File: src/rtl/debounce_sync.sv
// Two-channel push-button conditioner: per-channel 2-flop synchronizer followed by a
// counting debounce FSM with a registered level and a one-cycle rising-edge pulse.
module debounce_sync #(
  parameter int unsigned N_CYC = 16,
  parameter int unsigned CNT_W = 5
) (
  input  logic clk,
  input  logic reset,
  input  logic a_raw,
  input  logic b_raw,
  output logic a,
  output logic b,
  output logic a_rise,
  output logic b_rise
);

  typedef enum logic [1:0] {
    StLow,
    StWaitHigh,
    StHigh,
    StWaitLow
  } state_e;

  localparam logic [CNT_W-1:0] CntLast = CNT_W'(N_CYC - 1);

  logic [1:0] raw;
  logic [1:0] level;
  logic [1:0] rise;

  assign raw = {b_raw, a_raw};

  for (genvar i = 0; i < 2; i++) begin : g_chan
    logic             s1_q;
    logic             s2_q;
    state_e           state_q;
    logic [CNT_W-1:0] cnt_q;
    logic             level_q;
    logic             rise_q;

    always_ff @(posedge clk or posedge reset) begin
      if (reset) begin
        s1_q <= 1'b0;
        s2_q <= 1'b0;
      end else begin
        s1_q <= raw[i];
        s2_q <= s1_q;
      end
    end

    // Any opposite sample while waiting aborts; re-entry restarts the count at zero.
    always_ff @(posedge clk or posedge reset) begin
      if (reset) begin
        state_q <= StLow;
        cnt_q   <= '0;
        level_q <= 1'b0;
        rise_q  <= 1'b0;
      end else begin
        rise_q <= 1'b0;
        unique case (state_q)
          StLow: begin
            if (s2_q) begin
              state_q <= StWaitHigh;
              cnt_q   <= '0;
            end
          end
          StWaitHigh: begin
            if (!s2_q) begin
              state_q <= StLow;
            end else if (cnt_q == CntLast) begin
              state_q <= StHigh;
              level_q <= 1'b1;
              rise_q  <= 1'b1;
            end else begin
              cnt_q <= cnt_q + 1'b1;
            end
          end
          StHigh: begin
            if (!s2_q) begin
              state_q <= StWaitLow;
              cnt_q   <= '0;
            end
          end
          StWaitLow: begin
            if (s2_q) begin
              state_q <= StHigh;
            end else if (cnt_q == CntLast) begin
              state_q <= StLow;
              level_q <= 1'b0;
            end else begin
              cnt_q <= cnt_q + 1'b1;
            end
          end
          default: begin
            state_q <= StLow;
            cnt_q   <= '0;
          end
        endcase
      end
    end

    assign level[i] = level_q;
    assign rise[i]  = rise_q;
  end

  assign a      = level[0];
  assign b      = level[1];
  assign a_rise = rise[0];
  assign b_rise = rise[1];

endmodule

File: config.mk
export PLATFORM = ihp-sg13g2
export DESIGN_NAME = debounce_sync
export DESIGN_NICKNAME = d
export VERILOG_FILES = /design/src/rtl/debounce_sync.sv
export SDC_FILE = /design/constraint.sdc
export NUM_CORES = 1
export LEC_CHECK = 0
export ABC_AREA = 1
export BUFFER_PORTS_ARGS = -buffer_cell sg13g2_buf_2
export CAP_MARGIN = 0
export CORE_AREA = 22 22 85 88
export CTS_CLUSTER_DIAMETER = 120
export DETAILED_ROUTE_END_ITERATION = 6
export DIE_AREA = 0 0 107 110
export PLACE_DENSITY_LB_ADDON = 0.12
export SYNTH_ARGS = -nofsm -noshare
export SYNTH_HDL_FRONTEND = slang
export SYNTH_SLANG_ARGS = --single-unit
File: constraint.sdc
create_clock -name clk -period 1.5 [get_ports clk]
set_clock_uncertainty 0.15 [all_clocks]
set_input_delay 0.3 -clock clk [delete_from_list [all_inputs] [get_ports clk]]
set_output_delay 0.3 -clock clk [all_outputs]
set_load 0.01 [all_outputs]
==> metrics.md, run 1 <==
| Metric | Value |
|---|---|
| Area Overhead vs Synth | `8.316%` |
| Status | `completed` |
| CTS tree | `built` |
| Setup crit end kind | `flip-flop` |
| Synth cell types | `14` |
| Sequential area share after synthesis | `0.6024` |
| Die Y | `110 um` |
| Slew Limit Fails | `0` |
| Detailed placer's ending HPWL | `1.749 mm` |
| Lkg Pwr | `138.3 nW` |
| Tcrit/Tclk final | `0.7196` |
| Vias | `734` |
| CTS root buf | `buf_2` |
| Placed inst area | `1882 um2` |
| Number of global-route vias before repair | `762` |
| Total internal power | `0.9018 mW` |
| Cell area after synthesis | `1789 um2` |
| Nets@finish | `132` |
| Placeable Area | `4041 um2` |
| Post-route DRC | `0` |
| Global Route Metal2 Usage | `0.08007` |
| #FFs+latches synth | `22` |
| Layout cell share with drive strength beyond 1 | `0.1484` |
| Gpl congestion | `0.4635` |
| Logic pwr share | `0.044` |
| Worst vdd ir | `3.215 mV` |
| GRT Metal4 Usage | `0` |
| WS Path Type | `reg2reg` |
| Final setup fails | `0` |
| Hold violation total from the final report | `0` |
| Row Count | `17` |
| CTS Buf Count | `5` |
| Setup_tns | `0 ps` |
| Reg clk slew, reported paths | `60 ps` |
| Detail Route Antenna Nets | `0` |
| Commonest cells after routing, fill and taps aside | `nand2_1 (39), dfrbpq_1 (22), inv_1 (15)` |
| Seq pwr share | `0.777` |
| Post-Synthesis Cells | `110` |
| Full die area | `11,770 um2` |
| CTS resizes | `0` |
| Crit path required time | `1440 ps` |
| Crit Path Max Fanout | `6` |
| Avg WL per Cell | `18.02 um` |
| MaxCap Viol Count | `0` |
| Actual slew at the worst max-slew pin | `196.8 ps` |
| Hold path startpoint | `a_raw` |
| Worst-case clock buffer depth | `2` |
| Design area | `1938 um2` |
| First-pass DRT Iterations | `4` |
| Cell taking the most area after synthesis | `dfrbpq_1` |
| Metal3 Use GR | `0.05127` |
| First-pass GRT wire length | `4.039 mm` |
| Die X-Extent | `107 um` |
| Most area-consuming cells after synthesis | `dfrbpq_1 (60%), nand2_1 (16%), inv_1 (4.0%)` |
| Worst-Skew Late Latency | `200 ps` |
| Post-Syn Nets | `114` |
| Top Ports | `8` |
| Power share of the clock group | `0.179` |
| Final Hold Slack | `32.58 ps` |
| Fin crit period | `1079 ps` |
| GR peak layer | `Metal2` |
| Switch Pwr | `0.1642 mW` |
| F_max | `0.9265 GHz` |
| Syn avg cell area | `16.26 um2` |
| Via density per instance | `5.734` |
| Clk sinks | `22` |
| Worst setup SP type | `flip-flop` |
| 1st-iter DRT viols | `39` |
| Worst slew margin relative to its limit | `0.9215` |
| Worst reg2reg path startpoint | `g_chan[1].cnt_q[0]` |
| RSZ-0062 raised after global routing | `no` |
| YS warnings | `1` |
| Postcts setup bufs | `0` |
| Critical Path Start | `g_chan[1].cnt_q[0]` |
| Sw frac | `0.1540` |
| Yosys top cell area share | `0.6024` |
| Tap cells | `0` |
| PwrDens | `550.2 nW/um2` |
| Max-fanout violation count | `0` |
| WP data arrival | `1020 ps` |
| GRT Util Overall | `0.03208` |
| # hold bufs at CTS | `0` |
| Worst Hold Class | `in2reg` |
| Global route overflow | `0` |
| Largest net degree at the start of global routing | `9` |
| Initial Util | `0.4427` |
| H-tree depth | `2` |
| Initial antenna violation count | `0` |
| Antenna Cells | `0` |
| Most common cell after layout, fill and taps aside | `nand2_1` |
| IO buf count | `7` |
| Routed wire length | `2.307 mm` |
state kept, by name, summed over array words and instances, names as in the netlist:
register	cells
g_chan.s2_q	2
g_chan.cnt_q	10
a	1
b_rise	1
g_chan.state_q	4
b	1
g_chan.s1_q	2
a_rise	1
critical path: stages, from the launching register on:
cell and delay, ps:
dfrbpq_1 260, nand2_2 80, nor2b_2 90, nand3_1 200
nand2_2 90, nand2_1 60, nand2_1 40
kinds of logic (layout without fill, tap and decap cells):
| logic type | after synthesis | count (layout) | synth area share |
|---|---|---|---|
| compound gates | 9 | 9 | 0.04564 |
| simple gates | 64 | 64 | 0.2961 |
| buf+inv | 13 | 31 | 0.03955 |
| xor+xnor | 2 | 2 | 0.01623 |
| flops | 22 | 22 | 0.6024 |
synth_stat cells:
cell type  instances
a21oi_1            5
dfrbpq_1          22
inv_1             13
nand2_1           39
nand2_2            2
nand3_1            4
nand3b_1           1
nor2_1             5
nor2b_1            3
nor2b_2            4
nor3_1             5
nor3_2             1
o21ai_1            4
xor2_1             2
path summary, 6_finish.rpt:
check | to | slack (ps) | cells after the start
worst max-delay path | g_chan[1].cnt_q[0] | 420 | 6
worst max register to register | g_chan[1].cnt_q[0] | 420 | 6
worst min-delay path | g_chan[0].s1_q | 30 | 1
worst min register to register | g_chan[1].s2_q | 50 | 0
max in group asynchronous | g_chan[0].s1_q | 720 | 3
min in group asynchronous | a_rise | 280 | 2
power groups by stage:
stage / registers, mW / clock network [mW] / logic (mW)
final: 0.829 / 0.190 / 0.0472
after global routing: 0.830 / 0.216 / 0.0537
after CTS: 0.828 / 0.196 / 0.0474
after detailed placement: 0.842 / 0 / 0.0472
after global placement: 0.841 / 0 / 0.0468
after floorplan: 0.837 / 0 / 0.0359
through the flow:
| stage | util | power (mW) | setup slack (ps) | std cells |
|---|---|---|---|---|
| after detailed placement | 0.4656 | 0.8892 | 448.6 | 121 |
| after global placement | 0.4656 | 0.8882 | 473.2 | 121 |
| after global routing | 0.4796 | 1.100 | 291.9 | 128 |
| after floorplan | - | 0.8727 | 473.7 | 110 |
| final | 0.4796 | 1.066 | 420.7 | 128 |
| after CTS | 0.4796 | 1.071 | 426.6 | 128 |
layout make-up:
cell class	instances	area (um2)
inverter	13	70.76
multi-input combinational	75	640.5
clock inverter	2	10.89
sequential	22	1078
timing repair buffer	11	92.53
clock buffer	5	45.36
fill	237	2103
routing by layer:
layer / vias up / wire [um]
Metal1: 395 / -
Metal3: 2 / 1002
Metal4: 0 / 18
Metal5: - / 0
Metal2: 337 / 1286
(Power assumes the default switching activity.)
==> run 2, diff against run 1 <==
- clock period: 1.5 -> 0.9 ns (I/O delays scaled with it)
==> run 2 against run 1 <==
  * The flow now finishes with violations (setup timing)
  * Fmax is 13% higher
  * Design area grew 17%
  * Combinational power grew to 2.9 times the previous value
  * Sequential power grew 65%
  * First-iteration DRC count up 46%
  * Critical path depth decreased by 1
  * Global-route usage grew 0.51 points
  * Worst setup slack lost 470 ps
  * Clock power grew 74%
  * Clock-buffer cell count unchanged
  * Critical path type unchanged
  * Largest power group unchanged
  * Highest routed layer unchanged
==> metrics.md, run 2 (synthesis gave the netlist of run 1 again) <==
| Metric | Value |
|---|---|
| Post-route DRC | `0 (unchanged)` |
| Full die area | `11,770 um2 (unchanged)` |
| Most flop-heavy register | `g_chan.cnt_q` |
| Crit Path Max Fanout | `3 (-3)` |
| CTS root buf | `buf_2` |
| Cells after DPL | `142 (+17%)` |
| Tcrit/Tclk final | `1.057 (+0.3372)` |
| Worst Hold Class | `reg2reg` |
| Status | `finished, violations left` |
| Initial Util | `0.4427 (unchanged)` |
| F_max | `1.051 GHz (+13%)` |
| Largest net degree at the start of global routing | `9 (unchanged)` |
| Max-fanout violation count | `0 (unchanged)` |
| Worst-case clock buffer depth | `2 (unchanged)` |
| Global route overflow | `0 (unchanged)` |
| Antenna Cells | `0 (unchanged)` |
| Routed wire length | `2.754 mm (+19%)` |
| Worst setup SP type | `flip-flop` |
| Final core utilization | `0.5613 (+0.08172)` |
| WS Path Type | `reg2reg` |
| Slew Limit Fails | `0 (unchanged)` |
| Worst vdd ir | `4.415 mV (+37%)` |
| Area Overhead vs Synth | `26.77%` |
| CTS Buf Count | `5 (unchanged)` |
| Lkg Pwr | `121.7 nW (-12%)` |
| Commonest cells after routing, fill and taps aside | `nand2_1 (25), buf_1 (22), dfrbpq_1 (17)` |
| Nets@finish | `158 (+20%)` |
| Die X-Extent | `107 um (unchanged)` |
| Worst-Skew Late Latency | `210 ps (about the same)` |
| Clk sinks | `22 (unchanged)` |
| Setup WS post-layout | `-51.05 ps (-471.7 ps)` |
| Die Y | `110 um (unchanged)` |
| Setup crit end kind | `flip-flop` |
| CTS tree | `built` |
| Via density per instance | `5.182 (-9.6%)` |
| Number of global-route vias before repair | `792 (+3.9%)` |
| Placeable Area | `4041 um2 (unchanged)` |
| Actual slew at the worst max-slew pin | `143.6 ps (-53.18 ps)` |
| H-tree depth | `2 (unchanged)` |
| Detailed placer's ending HPWL | `1.948 mm (+11%)` |
| Fin crit period | `951.1 ps (-128.3 ps)` |
| First-pass GRT wire length | `4.536 mm (+12%)` |
| Initial antenna violation count | `0 (unchanged)` |
| Vias | `798 (+8.7%)` |
| Reg clk slew, reported paths | `70 ps (about the same)` |
| Tap cells | `0 (unchanged)` |
| Crit path required time | `840 ps (-600 ps)` |
| Avg WL per Cell | `17.88 um (-0.78%)` |
| Reg2Reg Setup Slack | `-50 ps (-470 ps)` |
| Detail Route Antenna Nets | `0 (unchanged)` |
| Worst slew margin relative to its limit | `0.9427 (+0.02121)` |
| RSZ-0062 raised after global routing | `yes` |
| IO buf count | `7 (unchanged)` |
| Final setup fails | `14 (+14)` |
| Top Ports | `8 (unchanged)` |
| GRT Util Overall | `0.03720 (+0.005122)` |
| Final Hold Slack | `55.29 ps (+22.71 ps)` |
| Hold violation total from the final report | `0 (unchanged)` |
| First-pass DRT Iterations | `4 (unchanged)` |
| Most common cell after layout, fill and taps aside | `nand2_1` |
| Gpl congestion | `0.4743 (+2.3%)` |
| Number of flip-flops under the largest register name | `10 (unchanged)` |
| MaxCap Viol Count | `0 (unchanged)` |
| Failing checks | `setup timing` |
| Final Non-Filler Cells | `154 (+20%)` |
| Row Count | `17 (unchanged)` |
| Layout cell share with drive strength beyond 1 | `0.3117 (+0.1633)` |
| Largest registers | `g_chan.cnt_q: 10 flops, g_chan.state_q: 4 flops` |
| WP data arrival | `890 ps (-130 ps)` |
| 1st-iter DRT viols | `57 (+46%)` |
| PwrDens | `812.7 nW/um2 (+48%)` |
run 2: cell type report:
| type | count | area, um2 |
|---|---|---|
| multi-input cells | 75 | 713.1 |
| inverters | 13 | 72.58 |
| clock buffers | 5 | 45.36 |
| repair buffers | 37 | 339.3 |
| flip-flops and latches | 22 | 1087 |
| clock inverters | 2 | 10.89 |
| fillers | 226 | 1773 |
run 2: per-stage QoR:
| step | total power [mW] | setup WS (ps) | TNS [ps] | instance area [um2] |
|---|---|---|---|---|
| global placement | 1.507 | -15.83 | -113.2 | 2076 |
| detailed placement | 1.511 | -39.95 | -229.0 | 2076 |
| CTS | 1.845 | -51.69 | -334.3 | 2232 |
| finish | 1.843 | -51.05 | -495.6 | 2268 |
| floorplan | 1.458 | -38.38 | -84.50 | 1798 |
| global route | 1.903 | -114.5 | -1455 | 2268 |
run 2: where the power goes:
part / switching, mW / internal, mW
Combinational: 0.0732 / 0.0649
Clock: 0.213 / 0.118
Sequential: 0.0177 / 1.36
run 2: final timing paths:
check / depth (start not counted) / from / end
max: 5 / g_chan[1].cnt_q[0] / g_chan[1].state_q[1]
min: 0 / g_chan[1].s1_q / g_chan[1].s2_q
max reg2reg: 5 / g_chan[1].cnt_q[0] / g_chan[1].state_q[1]
min reg2reg: 0 / g_chan[1].s1_q / g_chan[1].s2_q
max in group asynchronous: 3 / reset / g_chan[1].state_q[0]
min in group asynchronous: 2 / reset / g_chan[0].cnt_q[0]
run 2: worst max-delay path, stage by stage, from the launching register on:
cell and delay (ps):
dfrbpq_2 210, nand2_2 60, nor2b_2 60, nand3_1 150, buf_2 130, o21ai_1 80
run 2: what timing repair did:
action | in CTS | in global routing
resized for setup | 15 | 8
pin swaps | 6 | 4
setup buffers | 2 | 1
hold endpoints to repair | 2 | 0
setup endpoints to repair | 14 | 17
hold buffers | 2 | 0
run 2: routing by layer:
layer,share of wire,routed length [um],global-route usage,up-vias
Metal3,0.38,1052,0.05223,14
Metal5,0,0,0,-
Metal1,-,-,-,449
Metal4,0.023,62,0,0
Metal2,0.60,1639,0.1021,335
